==> config.mk <==
export PLATFORM = asap7
export DESIGN_NAME = gpio_bus_arbiter_flat
export DESIGN_NICKNAME = d
export VERILOG_FILES = /design/src/rtl/gpio_bus_arbiter_if.sv /design/src/rtl/gpio_bus_arbiter.sv /design/src/flat_wrapper.sv
export SDC_FILE = /design/constraint.sdc
export NUM_CORES = 1
export LEC_CHECK = 0
export ABC_AREA = 0
export ABC_CLOCK_PERIOD_IN_PS = 460
export BUFFER_PORTS_ARGS = -buffer_cell BUFx4_ASAP7_75t_R
export CAP_MARGIN = 40
export CORE_AREA = 1 1 16.1 16.3
export CORNER = WC
export CTS_CLUSTER_SIZE = 30
export DETAILED_ROUTE_END_ITERATION = 8
export DIE_AREA = 0 0 17.1 17.3
export HOLD_SLACK_MARGIN = 2.0
export PLACE_DENSITY = 0.7
export SETUP_SLACK_MARGIN = 40.0
export SLEW_MARGIN = 10
export SYNTH_ARGS = -nofsm -noshare
export SYNTH_HDL_FRONTEND = slang
export SYNTH_SLANG_ARGS = --single-unit
==> constraint.sdc <==
# times in ps, capacitances in fF
create_clock -name pclk -period 460 [get_ports pclk]
set_clock_uncertainty 20 [all_clocks]
set_input_delay 69 -clock pclk [delete_from_list [all_inputs] [get_ports pclk]]
set_output_delay 69 -clock pclk [all_outputs]
set_load 1 [all_outputs]
==> src/rtl/gpio_bus_arbiter_if.sv <==
// Bus bundle between two requesters, the arbiter and a GPIO register block.
// slave = arbiter side, master = requester / register-block side.
interface gpio_bus_arbiter_if #(
    parameter int ADDR_W = 32,
    parameter int DATA_W = 32
);
    logic              req0;
    logic              req1;
    logic              we0;
    logic              we1;
    logic [ADDR_W-1:0] addr0;
    logic [ADDR_W-1:0] addr1;
    logic [DATA_W-1:0] wdata0;
    logic [DATA_W-1:0] wdata1;
    logic              gnt0;
    logic              gnt1;
    logic              done0;
    logic              done1;
    logic [DATA_W-1:0] rdata0;
    logic [DATA_W-1:0] rdata1;
    logic              gpio_we;
    logic [ADDR_W-1:0] gpio_addr;
    logic [DATA_W-1:0] gpio_data_in;
    logic [DATA_W-1:0] gpio_data_out;
    logic              busy;

    modport slave (
        input  req0, req1, we0, we1, addr0, addr1, wdata0, wdata1, gpio_data_out,
        output gnt0, gnt1, done0, done1, rdata0, rdata1,
               gpio_we, gpio_addr, gpio_data_in, busy
    );

    modport master (
        output req0, req1, we0, we1, addr0, addr1, wdata0, wdata1, gpio_data_out,
        input  gnt0, gnt1, done0, done1, rdata0, rdata1,
               gpio_we, gpio_addr, gpio_data_in, busy
    );
endinterface

==> src/rtl/gpio_bus_arbiter.sv <==
// Two-requester arbiter in front of a GPIO register block: IDLE -> ACCESS -> RESP.
// Define GPIO_ARB_RR_EN for round-robin arbitration; otherwise requester 0 has fixed priority.
//
// Handshake: a requester raises reqN with we/addr/wdata and holds it until doneN.
// The request is sampled only in IDLE; gntN pulses in the ACCESS cycle and doneN
// pulses in the RESP cycle, with rdataN valid while doneN is high.
module gpio_bus_arbiter #(
    parameter int ADDR_W = 32,
    parameter int DATA_W = 32
) (
    input  logic                 pclk,
    input  logic                 preset,
    gpio_bus_arbiter_if.slave    bus,
    output logic [1:0]           o_dbg_state
);
    typedef enum logic [1:0] {
        ST_IDLE   = 2'd0,
        ST_ACCESS = 2'd1,
        ST_RESP   = 2'd2
    } state_t;

    state_t            r_state;
    logic              r_win;
    logic              r_we;
    logic [ADDR_W-1:0] r_addr;
    logic [DATA_W-1:0] r_wdata;
    logic [1:0]        r_gnt;
    logic [1:0]        r_done;
    logic              r_gpio_we;
    logic              r_busy;
    logic [DATA_W-1:0] r_rdata0;
    logic [DATA_W-1:0] r_rdata1;
    logic              w_any;
    logic              w_win;

    assign w_any = bus.req0 | bus.req1;

`ifdef GPIO_ARB_RR_EN
    // r_last is the index served most recently; reset to 1 so requester 0 wins first.
    logic r_last;
    assign w_win = (bus.req0 & bus.req1) ? ~r_last : bus.req1;

    always_ff @(posedge pclk) begin
        if (preset)
            r_last <= 1'b1;
        else if (r_state == ST_IDLE && w_any)
            r_last <= w_win;
    end
`else
    assign w_win = ~bus.req0;
`endif

    // The address/data registers double as the latched copy and as the bus outputs,
    // so they are cleared on leaving ACCESS to keep the GPIO bus at 0 otherwise.
    always_ff @(posedge pclk) begin
        if (preset) begin
            r_state   <= ST_IDLE;
            r_win     <= 1'b0;
            r_we      <= 1'b0;
            r_addr    <= '0;
            r_wdata   <= '0;
            r_gnt     <= 2'b00;
            r_done    <= 2'b00;
            r_gpio_we <= 1'b0;
            r_busy    <= 1'b0;
            r_rdata0  <= '0;
            r_rdata1  <= '0;
        end else begin
            case (r_state)
                ST_IDLE: begin
                    if (w_any) begin
                        r_win     <= w_win;
                        r_we      <= w_win ? bus.we1 : bus.we0;
                        r_gpio_we <= w_win ? bus.we1 : bus.we0;
                        r_addr    <= w_win ? bus.addr1 : bus.addr0;
                        r_wdata   <= w_win ? bus.wdata1 : bus.wdata0;
                        r_gnt     <= w_win ? 2'b10 : 2'b01;
                        r_busy    <= 1'b1;
                        r_state   <= ST_ACCESS;
                    end
                end
                ST_ACCESS: begin
                    r_gnt     <= 2'b00;
                    r_gpio_we <= 1'b0;
                    r_addr    <= '0;
                    r_wdata   <= '0;
                    r_done    <= r_win ? 2'b10 : 2'b01;
                    if (!r_we) begin
                        if (r_win)
                            r_rdata1 <= bus.gpio_data_out;
                        else
                            r_rdata0 <= bus.gpio_data_out;
                    end
                    r_state <= ST_RESP;
                end
                ST_RESP: begin
                    r_done  <= 2'b00;
                    r_busy  <= 1'b0;
                    r_state <= ST_IDLE;
                end
                default: begin
                    r_state <= ST_IDLE;
                end
            endcase
        end
    end

    assign bus.gnt0         = r_gnt[0];
    assign bus.gnt1         = r_gnt[1];
    assign bus.done0        = r_done[0];
    assign bus.done1        = r_done[1];
    assign bus.rdata0       = r_rdata0;
    assign bus.rdata1       = r_rdata1;
    assign bus.gpio_we      = r_gpio_we;
    assign bus.gpio_addr    = r_addr;
    assign bus.gpio_data_in = r_wdata;
    assign bus.busy         = r_busy;
    assign o_dbg_state      = r_state;
endmodule

==> src/flat_wrapper.sv <==
// flat-port wrapper written by rule: the top's interface ports become plain ports
module gpio_bus_arbiter_flat 
#(
    parameter int ADDR_W = 32,
    parameter int DATA_W = 32
)
  (pclk, preset, o_dbg_state, bus_req0, bus_req1, bus_we0, bus_we1, bus_addr0, bus_addr1, bus_wdata0, bus_wdata1, bus_gpio_data_out, bus_gnt0, bus_gnt1, bus_done0, bus_done1, bus_rdata0, bus_rdata1, bus_gpio_we, bus_gpio_addr, bus_gpio_data_in, bus_busy);
  gpio_bus_arbiter_if #(.ADDR_W(ADDR_W), .DATA_W(DATA_W)) bus_i ();
  input  logic pclk;
  input  logic preset;
  output logic [1:0] o_dbg_state;
  input wire logic [$bits(bus_i.req0)-1:0] bus_req0;
  input wire logic [$bits(bus_i.req1)-1:0] bus_req1;
  input wire logic [$bits(bus_i.we0)-1:0] bus_we0;
  input wire logic [$bits(bus_i.we1)-1:0] bus_we1;
  input wire logic [$bits(bus_i.addr0)-1:0] bus_addr0;
  input wire logic [$bits(bus_i.addr1)-1:0] bus_addr1;
  input wire logic [$bits(bus_i.wdata0)-1:0] bus_wdata0;
  input wire logic [$bits(bus_i.wdata1)-1:0] bus_wdata1;
  input wire logic [$bits(bus_i.gpio_data_out)-1:0] bus_gpio_data_out;
  output wire logic [$bits(bus_i.gnt0)-1:0] bus_gnt0;
  output wire logic [$bits(bus_i.gnt1)-1:0] bus_gnt1;
  output wire logic [$bits(bus_i.done0)-1:0] bus_done0;
  output wire logic [$bits(bus_i.done1)-1:0] bus_done1;
  output wire logic [$bits(bus_i.rdata0)-1:0] bus_rdata0;
  output wire logic [$bits(bus_i.rdata1)-1:0] bus_rdata1;
  output wire logic [$bits(bus_i.gpio_we)-1:0] bus_gpio_we;
  output wire logic [$bits(bus_i.gpio_addr)-1:0] bus_gpio_addr;
  output wire logic [$bits(bus_i.gpio_data_in)-1:0] bus_gpio_data_in;
  output wire logic [$bits(bus_i.busy)-1:0] bus_busy;
  assign bus_i.req0 = bus_req0;
  assign bus_i.req1 = bus_req1;
  assign bus_i.we0 = bus_we0;
  assign bus_i.we1 = bus_we1;
  assign bus_i.addr0 = bus_addr0;
  assign bus_i.addr1 = bus_addr1;
  assign bus_i.wdata0 = bus_wdata0;
  assign bus_i.wdata1 = bus_wdata1;
  assign bus_i.gpio_data_out = bus_gpio_data_out;
  assign bus_gnt0 = bus_i.gnt0;
  assign bus_gnt1 = bus_i.gnt1;
  assign bus_done0 = bus_i.done0;
  assign bus_done1 = bus_i.done1;
  assign bus_rdata0 = bus_i.rdata0;
  assign bus_rdata1 = bus_i.rdata1;
  assign bus_gpio_we = bus_i.gpio_we;
  assign bus_gpio_addr = bus_i.gpio_addr;
  assign bus_gpio_data_in = bus_i.gpio_data_in;
  assign bus_busy = bus_i.busy;
  gpio_bus_arbiter #(.ADDR_W(ADDR_W), .DATA_W(DATA_W)) u_core (.pclk(pclk), .preset(preset), .bus(bus_i), .o_dbg_state(o_dbg_state));
endmodule
==> asap7_excerpts/config.mk <==
# From asap7/config.mk (excerpt)
# The design's config.mk overrides what is set with ?=.
export DONT_USE_CELLS          = *x1p*_ASAP7* *xp*_ASAP7*
export DONT_USE_CELLS          += SDF* ICG*
export IO_PLACER_H             ?= M4
export IO_PLACER_V             ?= M5
export PLACE_DENSITY ?= 0.60
export MIN_ROUTING_LAYER       ?= M2
export MIN_CLK_ROUTING_LAYER   ?= M4
export MAX_ROUTING_LAYER       ?= M7
==> asap7_excerpts/tech.lef <==
# From asap7/lef/asap7_tech_1x_201209.lef (excerpt)
LAYER M2
  TYPE ROUTING ;
  DIRECTION HORIZONTAL ;
  WIDTH 0.018 ;
  PITCH 0.045 0.036 ;
END M2
LAYER M3
  TYPE ROUTING ;
  DIRECTION VERTICAL ;
  PITCH 0.036 ;
  WIDTH 0.018 ;
END M3
LAYER M4
  TYPE ROUTING ;
  DIRECTION HORIZONTAL ;
  PITCH 0.048 ;
  WIDTH 0.024 ;
END M4
LAYER M5
  TYPE ROUTING ;
  DIRECTION VERTICAL ;
  PITCH 0.048 ;
  WIDTH 0.024 ;
END M5
LAYER M6
  TYPE ROUTING ;
  DIRECTION HORIZONTAL ;
  PITCH 0.064 ;
  WIDTH 0.032 ;
END M6
LAYER M7
  TYPE ROUTING ;
  DIRECTION VERTICAL ;
  PITCH 0.064 ;
  WIDTH 0.032 ;
  TYPE ROUTING ;
  DIRECTION VERTICAL ;
END M7
# From asap7/lef/asap7sc7p5t_28_R_1x_220121a.lef (excerpt)
SITE asap7sc7p5t
  CLASS CORE ;
  SIZE 0.054 BY 0.270 ;
END asap7sc7p5t
==> asap7_excerpts/setRC.tcl <==
# From asap7/setRC.tcl (excerpt)
# kohm/um and fF/um, for estimates until the routed wires are extracted.
set_layer_rc -layer M2 -resistance 4.62311E-02 -capacitance 1.84542E-01
set_layer_rc -layer M3 -resistance 3.63251E-02 -capacitance 1.53955E-01
set_layer_rc -layer M4 -resistance 2.03083E-02 -capacitance 1.89434E-01
set_layer_rc -layer M5 -resistance 1.93005E-02 -capacitance 1.71593E-01
set_layer_rc -layer M6 -resistance 1.18619E-02 -capacitance 1.76146E-01
set_layer_rc -layer M7 -resistance 1.25311E-02 -capacitance 1.47030E-01
set_wire_rc -signal -resistance 3.23151E-02 -capacitance 1.73323E-01
set_wire_rc -clock -resistance 5.13971E-02 -capacitance 1.44549E-01
==> asap7_excerpts/cells.lib <==
/* An excerpt, not the whole library; the values are those that the flow read. It holds, for a
   selection of cell families, the type with the most total area after synthesis of run 1. It also
   covers part of the worst setup path after layout of run 1. Some of that path's arcs have their
   delay table, in full. Further tables are examples, with their first few index points only. All
   files have the units and conditions of the first. Other cells, attributes and tables are omitted.
   */
/* asap7/lib/NLDM/asap7sc7p5t_AO_RVT_SS_nldm_211120.lib.gz */
library (asap7sc7p5t_AO_RVT_SS_nldm_211120) {
  delay_model : table_lookup;
  capacitive_load_unit (1,ff);
  leakage_power_unit : "1pW";
  time_unit : "1ps";
  voltage_unit : "1V";
  nom_temperature : 100;
  nom_voltage : 0.63;
  operating_conditions (PVT_0P63V_100C) {
    process : 1;
    temperature : 100;
    voltage : 0.63;
  }
  power_lut_template (power_template_7x7_x1) {
    variable_1 : input_transition_time;
    variable_2 : total_output_net_capacitance;
  }
  cell (AO21x1_ASAP7_75t_R) {
    area : 0.08748;
    leakage_power () {
      value : 1595.57;
    }
    pin (Y) {
      direction : output;
      function : "(A1 * A2) + (B)";
      internal_power () {
        related_pin : "B";
        when : "(!A1 * !A2)";
        rise_power (power_template_7x7_x1) {
          index_1 ("5, 10, 20");
          index_2 ("0.72, 1.44, 2.88");
          values ( \
            "0.0825674, 0.085276, 0.087346", \
            "0.0801757, 0.0829891, 0.0852547", \
            "0.0757783, 0.0782676, 0.0810863" \
          );
        }
      }
    }
    pin (A1) {
      direction : input;
      capacitance : 0.514506;
    }
    pin (A2) {
      direction : input;
      capacitance : 0.528252;
    }
    pin (B) {
      direction : input;
      capacitance : 0.529141;
    }
  }
}
/* asap7/lib/NLDM/asap7sc7p5t_INVBUF_RVT_SS_nldm_220122.lib.gz */
library (asap7sc7p5t_INVBUF_RVT_SS_nldm_211120) {
  lu_table_template (delay_template_7x7_x1) {
    variable_1 : input_net_transition;
    variable_2 : total_output_net_capacitance;
  }
  cell (BUFx3_ASAP7_75t_R) {
    area : 0.08748;
    leakage_power () {
      value : 2828.85;
    }
    pin (Y) {
      direction : output;
      function : "A";
    }
    pin (A) {
      direction : input;
      capacitance : 0.587707;
    }
  }
  cell (BUFx4_ASAP7_75t_R) {
    area : 0.10206;
    pin (Y) {
      direction : output;
      function : "A";
      timing () {
        related_pin : "A";
        timing_sense : positive_unate;
        timing_type : combinational;
        cell_rise (delay_template_7x7_x1) {
          index_1 ("5, 10, 20, 40, 80, 160, 320");
          index_2 ("2.88, 5.76, 11.52, 23.04, 46.08, 92.16, 184.32");
          values ( \
            "33.5128, 39.4729, 49.7849, 68.8996, 106.243, 180.491, 328.688", \
            "35.2431, 41.2353, 51.5408, 70.6716, 108.036, 182.248, 330.449", \
            "38.878, 44.8562, 55.1494, 74.2905, 111.627, 185.888, 334.085", \
            "46.5593, 52.5005, 62.7893, 81.939, 119.336, 193.587, 341.807", \
            "59.8078, 65.8752, 76.1721, 95.2065, 132.663, 206.858, 355.043", \
            "78.3359, 84.8688, 95.4042, 114.652, 151.977, 226.092, 374.238", \
            "103.817, 111.04, 122.401, 141.885, 179.146, 253.25, 400.913" \
          );
        }
      }
    }
    pin (A) {
      direction : input;
      capacitance : 0.511385;
    }
  }
  cell (INVx1_ASAP7_75t_R) {
    area : 0.04374;
    leakage_power () {
      value : 707.158;
    }
    pin (Y) {
      direction : output;
      function : "!A";
    }
    pin (A) {
      direction : input;
      capacitance : 0.578766;
    }
  }
  cell (INVx6_ASAP7_75t_R) {
    area : 0.11664;
    pin (Y) {
      direction : output;
      function : "!A";
      timing () {
        related_pin : "A";
        timing_sense : negative_unate;
        timing_type : combinational;
        cell_rise (delay_template_7x7_x1) {
          index_1 ("5, 10, 20, 40, 80, 160, 320");
          index_2 ("5.76, 11.52, 23.04, 46.08, 92.16, 184.32, 368.64");
          values ( \
            "10.9862, 17.2446, 29.6893, 54.5058, 104.109, 203.239, 401.545", \
            "12.809, 19.0884, 31.5107, 56.3457, 105.836, 205.142, 403.392", \
            "16.4209, 22.6516, 35.1772, 60.0398, 109.551, 208.581, 406.817", \
            "21.8845, 30.0343, 42.7221, 67.4608, 117.023, 215.74, 414.021", \
            "28.8694, 40.3867, 57.0058, 82.5878, 131.369, 230.592, 428.894", \
            "38.0854, 53.9704, 77.0736, 111.303, 160.973, 260.884, 458.947", \
            "49.6899, 71.2996, 103.716, 150.646, 218.843, 321.843, 518.228" \
          );
        }
      }
    }
    pin (A) {
      direction : input;
      capacitance : 3.23191;
    }
  }
}
/* asap7/lib/NLDM/asap7sc7p5t_OA_RVT_SS_nldm_211120.lib.gz */
library (asap7sc7p5t_OA_RVT_SS_nldm_211120) {
  cell (OA211x2_ASAP7_75t_R) {
    area : 0.11664;
    leakage_power () {
      value : 2244.72;
    }
    pin (Y) {
      direction : output;
      function : "(A1 * B * C) + (A2 * B * C)";
    }
    pin (A1) {
      direction : input;
      capacitance : 0.452518;
    }
    pin (A2) {
      direction : input;
      capacitance : 0.481403;
    }
    pin (B) {
      direction : input;
      capacitance : 0.364942;
    }
    pin (C) {
      direction : input;
      capacitance : 0.375156;
    }
  }
}
/* asap7/lib/NLDM/asap7sc7p5t_SEQ_RVT_SS_nldm_220123.lib */
library (asap7sc7p5t_SEQ_RVT_SS_nldm_220123) {
  lu_table_template (delay_template_7x7) {
    variable_1 : input_net_transition;
    variable_2 : total_output_net_capacitance;
  }
  power_lut_template (passive_power_template_7x1) {
    variable_1 : input_transition_time;
  }
  cell (DFFHQNx1_ASAP7_75t_R) {
    area : 0.2916;
    leakage_power () {
      value : 3148.24;
    }
    pin (QN) {
      direction : output;
      function : "IQN";
    }
    pin (CLK) {
      direction : input;
      capacitance : 0.446638;
      internal_power () {
        when : "(!D * !QN)";
        fall_power (passive_power_template_7x1) {
          index_1 ("5, 10");
          values ( \
            "0.451302, 0.449199" \
          );
        }
      }
    }
    pin (D) {
      direction : input;
      capacitance : 0.524726;
    }
    ff (IQN,IQNN) {
      clocked_on : "CLK";
      next_state : "!D";
    }
  }
  cell (DFFHQNx2_ASAP7_75t_R) {
    area : 0.30618;
    pin (QN) {
      direction : output;
      function : "IQN";
      timing () {
        related_pin : "CLK";
        timing_sense : non_unate;
        timing_type : rising_edge;
        cell_fall (delay_template_7x7) {
          index_1 ("5, 10, 20, 40, 80, 160, 320");
          index_2 ("1.44, 2.88, 5.76, 11.52, 23.04, 46.08, 92.16");
          values ( \
            "87.5359, 97.0446, 111.834, 132.963, 166.449, 225.414, 338.173", \
            "89.4585, 98.9189, 113.782, 134.878, 168.357, 227.316, 340.077", \
            "92.9976, 102.521, 117.31, 138.436, 171.917, 230.889, 343.624", \
            "99.9071, 109.42, 124.205, 145.336, 178.826, 237.792, 350.553", \
            "110.589, 120.094, 134.878, 156.01, 189.501, 248.47, 361.235", \
            "125.558, 135.071, 149.859, 171.006, 204.501, 263.478, 376.252", \
            "146.454, 155.966, 170.74, 191.887, 225.331, 284.367, 397.13" \
          );
        }
      }
    }
    pin (CLK) {
      direction : input;
      capacitance : 0.44817;
    }
    pin (D) {
      direction : input;
      capacitance : 0.52508;
    }
    ff (IQN,IQNN) {
      clocked_on : "CLK";
      next_state : "!D";
    }
  }
}
# Cells and area after synthesis of run 1, for the excerpt's cell types
synth_cells_by_type:
  columns: ["cell", "n", "total_area_um2"]
  rows:
  - ["DFFHQNx1", 138, 40.241]
  - ["AO21x1", 92, 8.048]
  - ["OA211x2", 65, 7.582]
  - ["BUFx3", 71, 6.211]
  - ["INVx1", 137, 5.992]
  - ["INVx6", 1, 0.117]
  - ["other types (18)", 342, 32.426]
  - ["all cells", 846, 100.617]

# Worst setup path after layout of run 1, arc by arc
# Loads are pin plus wire capacitance. Wire resistance can move a delay away from a plain table lookup.
layout_path_start:
  kind: "register to output"
  launch_clock_arrival_ps: 122.0
layout_path_arcs:
  columns: ["cell", "arc", "edge_in_out", "input_wire_delay_ps", "in_slew_ps", "fanout", "output_load_fF", "arc_delay_ps", "t_out_ps"]
  rows:
  - ["DFFHQNx2", "CLK to QN", "rise to fall", 0.0, 23.0, 5, 6.12, 119.5, 241.6]
  - ["INVx6", "A to Y", "fall to rise", 0.4, 66.7, 8, 5.96, 26.7, 268.6]
  - ["BUFx4", "A to Y", "rise to rise", 0.5, 32.8, 1, 2.48, 42.8, 312.0]
layout_path_end:
  arrival_time_ps: 312.6
  t_required_ps: 371.0
  setup_slack_ps: 58.4

==> results.cfg, run 1 <==
[flow_run]
cap_violations = 0

[routing]
m4_length_um = 356
wl_m2_um = 868
drcViolationCount = 0
viasPerCell = 6.224
drt-total-wl_mm = 2.285
num_vias = 7581
first_pass_iters = 3
wl_per_cell_um = 1.876
dr_wl_m3_um = 934
first_iter_violations = 142
antenna_left = 0

[die]
start_util_pct = 44.17
core_area_um2 = 227.8
die_w_um = 17.10
die_h_um = 17.30
rows = 56
die-area_um2 = 295.8
io_pins = 302

[placement]
gp_congestion = 0.5446
dpl.hpwl_mm = 1.646
pre_cts_slack_ps = 47.67
io_buffers = 301

[synth]
synth_most_common_cell = DFFHQNx1
yosysTopAreaCell = DFFHQNx1
synth_area_leaders = DFFHQNx1, AO21x1, OA211x2
synth_top_cell_area_share_pct = 39.99
syn_nets = 1012
synth_cell_types = 24
yosysWarnings = 1
synthTopCellsByCount = DFFHQNx1, INVx1, AO21x1
syn_area_um2 = 100.6
synth-seq-cells = 138
avgSynthCellArea_um2 = 0.1189
synth_cells = 846
synth_flop_cell = DFFHQNx1
seq_area_frac_synth_pct = 39.99
synthArstFlopShare_pct = 0

[clocking]
cts_root_buffer = BUFx4
cts_tree = built
cts.clk_slew.worst_paths_ps = 23
cts_made_buffers = 17
clk_latency_ps = 122
htreeDepth = 4
clock_path_buffers = 2
cts_sinks = 138

[power]
powerDensity_nw_per_um2 = 6320
p_int_uw = 645.9
p_leak_uw = 1.992
clock_power_share_pct = 41.4
switchingPower_uw = 195.0
pwr-share-seq_pct = 38.4
combPwrFrac_pct = 20.2
ir_drop_uv = 2318
swShare_pct = 23.14

[worst_setup_path]
path_max_fanout = 8
required_ps = 371
crit_path_end_kind = output port
crit_chain = INVx6 -> BUFx4
crit_family = flip-flops
cp_slowest_stage_delay_ps = 120
start_kind = flip-flop
cpMaxStageDelayCell = DFFHQNx2
path_buf_inv = 2
crit_type = reg2out
crit_arrival_ps = 313

[timing]
fmax_mhz = 2490
setup_tns_ps = 0
final-setup-viol-count = 0
rsz0062_at_grt = false
hold_viol = 0
max-slew-margin-rel_pct = 21.06
setup_slack_ps = 58.38
period_share_pct = 87.31
tightest_slew_ps = 252.6
slew_violations = 0
fin_crit_ps = 401.6

[finish]
diodes = 0
fill_cells = 1154
fin_nets = 1259
syn_to_final_growth_pct = 32.55
drive_gt1_share_pct = 51.63

[grt]
grt_pass1_vias = 7389
grt_usage_pct = 9.408
grt_pass1_wl_mm = 3.638
grt_overflow = 0
grt_max_degree = 65

[hold_path]
min-delay-path-class = in2reg

[run_status]
outcome = completed
[cell families after synthesis]
| logic type | count (synthesis) | synth area share (%) |
|---|---|---|
| AO/OA/AOI/OAI | 210 | 21.65 |
| buffers and inverters | 304 | 21.40 |
| AND/OR/NAND/NOR | 194 | 16.95 |
| flip-flops | 138 | 39.99 |
[worst paths after layout]
path / from / endpoint / slack, ps / cells past startpoint
min: preset / u_core.o_dbg_state[0] / 11 / 4
max reg2reg: u_core.o_dbg_state[0] / u_core.bus.gpio_data_in[13] / 59 / 5
min reg2reg: u_core.r_we / u_core.r_we / 57 / 1
max: u_core.o_dbg_state[1] / o_dbg_state[1] / 58 / 2
[worst register-to-register path, stage delays in order, from the launching register on]
cell and delay (ps):
DFFHQNx2 113, BUFx3 47, OA211x2 68, NAND2x2 32, INVx4 40, AO32x1 71
[registers in the layout (all words and copies together), names as in the netlist]
signal / cells
u_core.bus.rdata1: 32
u_core.r_we: 1
u_core.r_done: 2
u_core.r_win: 1
u_core.bus.gpio_we: 1
u_core.o_dbg_state: 2
u_core.bus.rdata0: 32
u_core.bus.busy: 1
u_core.bus.gpio_addr: 32
u_core.bus.gpio_data_in: 32
u_core.r_gnt: 2
[through the flow]
stage / utilization [%] / hold WS [ps] / power [µW] / std cells / area (µm²)
6_report: 58.54 / 10.93 / 842.9 / 1218 / 133.4
5_1_grt: 58.54 / 4.015 / 865.6 / 1218 / 133.4
4_1_cts: 58.54 / 9.422 / 848.5 / 1218 / 133.3
3_5_place_dp: 52.98 / 57.11 / 494.7 / 1108 / 120.7
3_3_place_gp: 52.98 / 57.79 / 494.3 / 1108 / 120.7
2_1_floorplan: - / 54.55 / 446.6 / 846 / 100.6
[cell usage in the layout (no fill, tap or decap), types with 2 or more instances in the layout]
cell      instances
AND3x1           28
INVx6             3
OR2x2             2
BUFx4           302
BUFx24            5
INVx3             3
INVx1           136
INVx4             2
NAND2x1          67
OAI22x1           2
OA211x2          65
OAI21x1           3
BUFx6f            4
AO21x1           92
OA21x2            8
NOR2x1           28
OR4x1             2
AND2x2           65
BUFx10           18
BUFx3             3
DFFHQNx1        136
AO32x1           39
BUFx2            83
DFFHQNx2          2
[final cells by class]
cell class              count  area, µm²  share of cell area [%]
clock buffers              26      6.153                   4.614
clock inverters             6     0.8019                  0.6013
inverters                 141      6.371                   4.778
multi-input cells         404      38.84                   29.12
flip-flops and latches    138      40.27                   30.20
well taps                 112      3.266                   2.449
repair buffers            391      37.66                   28.24
[power by group through the flow]
stage               Clock (µW)  Sequential (µW)  Combinational [µW]
detailed placement           0              333                 162
global placement             0              333                 161
finish                     349              324                 170
CTS                        353              324                 172
global route               361              325                 179
floorplan                    0              331                 116
[routing by layer]
layer  track usage [%]  part of all wire [%]
M7                   0                     0
M4               7.280                    16
M3               15.73                    41
M5               3.763                   5.5
M2               20.15                    38
M6                   0                     0
[timing repair]
action	4_1_cts	5_1_grt
gates resized for setup	1	1
pin swaps	0	0
setup buffers	2	0
endpoints found under the hold margin	106	0
hold buffers	76	0
setup endpoints to repair	1	40
Note: power is estimated with default switching activity, not from simulation.
==> inputs of run 2 (changes only) <==
--- a/config.mk
+++ b/config.mk
@@ -15,7 +15,8 @@
 export DETAILED_ROUTE_END_ITERATION = 8
 export DIE_AREA = 0 0 17.1 17.3
 export HOLD_SLACK_MARGIN = 2.0
-export PLACE_DENSITY = 0.7
+export PLACE_DENSITY = 0.76
+export REMOVE_ABC_BUFFERS = 1
 export SETUP_SLACK_MARGIN = 40.0
 export SLEW_MARGIN = 10
 export SYNTH_ARGS = -nofsm -noshare
==> run 2 against run 1 <==
  * Critical path type is now reg2reg
  * Sequential cell count stayed put
  * Global-route usage hardly changed
  * Cell count unchanged
  * Via count rose by 2.2%
  * Sequential share of layout area rose by 0.35 points
==> results.cfg, run 2 (synthesis gave the netlist of run 1 again) <==
[routing]
wl_m2_um = 901
m4_length_um = 348
drt-total-wl_mm = 2.341
num_vias = 7748
drcViolationCount = 0
wl_per_cell_um = 1.922
viasPerCell = 6.361
first_iter_violations = 204
dr_wl_m3_um = 983
first_pass_iters = 4
antenna_left = 0

[grt]
grt_max_degree = 75
grt_pass1_vias = 7369
grt_pass1_wl_mm = 3.668
grt_usage_pct = 9.458
grt_overflow = 0

[placement]
gp_congestion = 0.5601
pre_cts_slack_ps = 36.24
dpl.hpwl_mm = 1.666
place_area_um2 = 120.6
io_buffers = 301

[worst_setup_path]
path_max_fanout = 64
required_ps = 540
r2r_cells = 5
crit_family = flip-flops
crit_path_end_kind = flip-flop
path_buf_inv = 2
crit_type = reg2reg
crit_chain = INVx6 -> OR4x1 -> BUFx6f -> NAND2x1 -> OA211x2
start_kind = flip-flop
reg2reg_from = u_core.o_dbg_state[1]
crit_arrival_ps = 491
reg2reg_to = u_core.bus.rdata0[11]
cpMaxStageDelayCell = DFFHQNx2
r2r_setup_slack_ps = 48
cp_slowest_stage_delay_ps = 112

[die]
die_w_um = 17.10
io_pins = 302
die-area_um2 = 295.8
rows = 56
start_util_pct = 44.17
die_h_um = 17.30
core_area_um2 = 227.8

[finish]
syn_to_final_growth_pct = 31.04
diodes = 0
drive_gt1_share_pct = 51.72
fin_nets = 1259
final_cell_mix = BUFx4, INVx1, DFFHQNx1, AO21x1, BUFx2
final_util_pct = 57.88
finish.instance_area_um2 = 131.8
final_common_cell = BUFx4

[timing]
holdWs_ps = 9.702
max-slew-margin-rel_pct = 23.85
fin_crit_ps = 411.7
final-setup-viol-count = 0
fmax_mhz = 2429
hold_viol = 0
setup_slack_ps = 48.29
period_share_pct = 89.50
rsz0062_at_grt = false
tightest_slew_ps = 243.7
slew_violations = 0

[clocking]
cts_tree = built
htreeDepth = 4
cts.clk_slew.worst_paths_ps = 24
cts_sinks = 138
cts_root_buffer = BUFx4
clock_path_buffers = 2
clk_latency_ps = 123
cts_made_buffers = 17

[power]
finalPower_uw = 761.6
powerDensity_nw_per_um2 = 5777
p_leak_uw = 1.949
ir_drop_uv = 2191

[run_status]
outcome = completed

[hold_path]
hold_end = u_core.o_dbg_state[0]
hp-start = preset
min-delay-path-class = in2reg
hold_path_depth = 4

[flow_run]
cap_violations = 0
-- run 2: changes by cell type in the layout (fill, tap and decap cells not counted), sizes merged --
cell	change
CKINVDC	+1
INV	+6
BUF	-7
-- run 2: worst max-delay path by stage --
stage	cells past startpoint	startpoint	slack (ps)	endpoint
after floorplan	3	u_core.o_dbg_state[1]	-176	u_core.bus.rdata0[0]
after global placement	6	bus_req0	38	u_core.bus.gpio_addr[10]
after detailed placement	6	bus_req0	36	u_core.bus.gpio_addr[3]
after CTS	2	u_core.o_dbg_state[0]	42	o_dbg_state[0]
after global routing	5	u_core.o_dbg_state[1]	40	u_core.bus.rdata0[9]
final	5	u_core.o_dbg_state[1]	48	u_core.bus.rdata0[11]
-- run 2: where the power goes --
| group | total, µW | leakage (µW) | switching [µW] | internal [µW] |
|---|---|---|---|---|
| Clock | 267 | 0.0968 | 126 | 141 |
| Combinational | 171 | 1.48 | 64.9 | 105 |
| Sequential | 324 | 0.370 | 12.1 | 311 |
-- run 2: area by class of cell --
cell class | count | area (µm²)
clock buffer | 19 | 3.601
tap | 112 | 3.266
inverter | 141 | 6.371
sequential | 138 | 40.27
timing repair buffer | 391 | 37.65
clock inverter | 13 | 1.793
multi-input combinational | 404 | 38.90
fill | 1163 | 95.95
-- run 2: per-stage QoR --
stage                     setup TNS (ps)  std cells
final                                  0       1218
after global routing                   0       1218
after CTS                              0       1216
after detailed placement               0       1107
after global placement                 0       1107
after floorplan                   -13089        683
-- run 2: what timing repair did --
| action | 4_1_cts | 5_1_grt |
|---|---|---|
| setup buffers | 0 | 2 |
| resized for setup | 1 | 3 |
| hold endpoints to repair | 106 | 0 |
| hold buffers | 77 | 0 |
| endpoints found under the setup margin | 1 | 63 |
-- run 2: worst min-delay path: cells and delay by family --
family                 cells  cell delay [ps]
and+or+nand+nor            1               24
buffers and inverters      3               73
-- run 2: per-layer routing --
metal | part of all wire (%) | vias up | GRT usage, %
M6 | 0 | 0 | 0
M1 | - | 3128 | -
M7 | 0 | - | 0
M3 | 42 | 579 | 16.01
M5 | 4.6 | 2 | 3.082
M2 | 38 | 3898 | 21.39
M4 | 15 | 141 | 6.485
==> inputs of run 3 (changes only) <==
--- a/config.mk
+++ b/config.mk
@@ -8,12 +8,12 @@
 export ABC_AREA = 0
 export ABC_CLOCK_PERIOD_IN_PS = 460
 export BUFFER_PORTS_ARGS = -buffer_cell BUFx4_ASAP7_75t_R
-export CAP_MARGIN = 40
-export CORE_AREA = 1 1 16.1 16.3
+export CAP_MARGIN = 20
+export CORE_AREA = 0.5 0.5 15.6 15.8
 export CORNER = WC
 export CTS_CLUSTER_SIZE = 30
 export DETAILED_ROUTE_END_ITERATION = 8
-export DIE_AREA = 0 0 17.1 17.3
+export DIE_AREA = 0 0 16.1 16.3
 export HOLD_SLACK_MARGIN = 2.0
 export PLACE_DENSITY = 0.76
 export REMOVE_ABC_BUFFERS = 1
==> run 3 against run 2 <==
  * Setup slack lost 1.2 ps
  * Core utilization grew 0.68 points
  * Sequential power is essentially flat
  * Via count shrank 0.59%
  * Sequential share of layout area shrank 0.26 points
  * Die area shrank 11%
  * Fmax shrank 0.28%
  * Non-clock buffer count grew 2
  * Register-to-register slack is essentially flat
  * Critical path depth is the same
  * Global-route usage grew 0.68 points
  * Largest cell class unchanged
  * Largest power group unchanged
==> results.cfg, run 3 (synthesis gave the netlist of run 1 again) <==
[run_status]
outcome = completed

[flow_run]
cap_violations = 0

[die]
io_pins = 302
die_w_um = 16.10
die-area_um2 = 262.4
core_area_um2 = 227.0
rows = 56
die_h_um = 16.30
start_util_pct = 44.33

[clocking]
cts_tree = built
clk_latency_ps = 122
cts_root_buffer = BUFx4
cts_sinks = 138
clock_path_buffers = 2
cts_made_buffers = 17
htreeDepth = 4
cts.clk_slew.worst_paths_ps = 24

[timing]
rsz0062_at_grt = false
fmax_mhz = 2422
period_share_pct = 89.75
tightest_slew_ps = 253.3
hold_viol = 0
final-setup-viol-count = 0
fin_crit_ps = 412.9
holdWs_ps = 14.65
slew_violations = 0
max-slew-margin-rel_pct = 20.85

[routing]
antenna_left = 0
dr_wl_m3_um = 965
first_iter_violations = 189
viasPerCell = 6.313
wl_per_cell_um = 1.798
m4_length_um = 279
drcViolationCount = 0
drt-total-wl_mm = 2.194
first_pass_iters = 3
wl_m2_um = 870
num_vias = 7702

[finish]
final_common_cell = BUFx4
finish.instance_area_um2 = 132.9
multi_input_area_um2 = 38.84
drive_gt1_share_pct = 51.62
seqCellArea_um2 = 40.26
fill_cells = 1129
fin_nets = 1261
diodes = 0
final_util_pct = 58.56
syn_to_final_growth_pct = 32.10
final_cell_mix = BUFx4, DFFHQNx1, INVx1, AO21x1, BUFx2

[worst_setup_path]
required_ps = 537
start_kind = flip-flop
reg2reg_from = u_core.o_dbg_state[1]
path_max_fanout = 64
crit_type = reg2reg
r2r_setup_slack_ps = 47
r2r_cells = 5
crit_arrival_ps = 490
crit_path_end_kind = flip-flop
reg2reg_to = u_core.bus.rdata0[24]

[hold_path]
hold_path_depth = 3
hold_end = u_core.bus.rdata1[12]
hp-start = bus_gpio_data_out[12]
min-delay-path-class = in2reg

[grt]
grt_pass1_wl_mm = 3.490
grt_max_degree = 65
grt_overflow = 0
grt_pass1_vias = 7400
grt_usage_pct = 10.14

[power]
p_leak_uw = 1.984
ir_drop_uv = 2399
powerDensity_nw_per_um2 = 6148
finalPower_uw = 817.2

[placement]
io_buffers = 301
gp_congestion = 0.5578
dpl.hpwl_mm = 1.562
place_area_um2 = 120.8
run 3: changes by cell type in the layout (fill, tap and decap cells not counted), sizes merged:
cell	before	now
BUF	410	418
CKINVDC	2	0
INV	152	148
run 3: worst max path at each step:
stage | startpoint | to | slack [ps] | depth (start not counted)
after floorplan | u_core.o_dbg_state[1] | u_core.bus.rdata0[0] | -176 | 3
after global placement | u_core.o_dbg_state[1] | u_core.bus.rdata0[6] | 57 | 5
after detailed placement | u_core.o_dbg_state[1] | u_core.bus.rdata0[5] | 50 | 5
after CTS | u_core.o_dbg_state[0] | o_dbg_state[0] | 42 | 2
after global routing | u_core.o_dbg_state[0] | o_dbg_state[0] | 41 | 2
final | u_core.o_dbg_state[1] | u_core.bus.rdata0[24] | 47 | 5
run 3: power by group:
group | leakage [µW] | switching [µW] | total [µW] | internal (µW)
combinational | 1.49 | 64.7 | 171 | 105
clock | 0.128 | 117 | 322 | 204
sequential | 0.370 | 12.2 | 324 | 311
run 3: cell type report:
class,count,share of cell area (%)
flip-flops and latches,138,30.29
multi-input cells,404,29.22
repair buffers,393,28.57
inverters,141,4.794
clock buffers,25,4.125
well taps,112,2.457
clock inverters,7,0.5485
run 3: through the flow:
| stage | instances | worst slack, ps | TNS [ps] |
|---|---|---|---|
| final | 1220 | 47.13 | 0 |
| after floorplan | 683 | -176.3 | -13089 |
| after CTS | 1218 | 42.11 | 0 |
| after detailed placement | 1109 | 49.70 | 0 |
| after global placement | 1109 | 57.20 | 0 |
| after global routing | 1220 | 40.71 | 0 |
run 3: metal layers:
metal	part of all wire (%)	GRT usage (%)
M2	40	23.20
M5	3.6	2.593
M7	0	0
M3	44	18.51
M6	0	0
M4	13	5.715
run 3: repair_timing:
item | 4_1_cts | 5_1_grt
hold endpoints to repair | 106 | 0
resized for setup | 1 | 4
pin swaps | 0 | 0
hold buffers | 77 | 0
setup endpoints to repair | 1 | 35
setup buffers | 0 | 2
run 3: critical path, stage by stage (launching register included):
cell and delay, ps:
DFFHQNx1 118, INVx6 28, OR4x1 59, BUFx10 53, NAND2x1 35, OA211x2 44
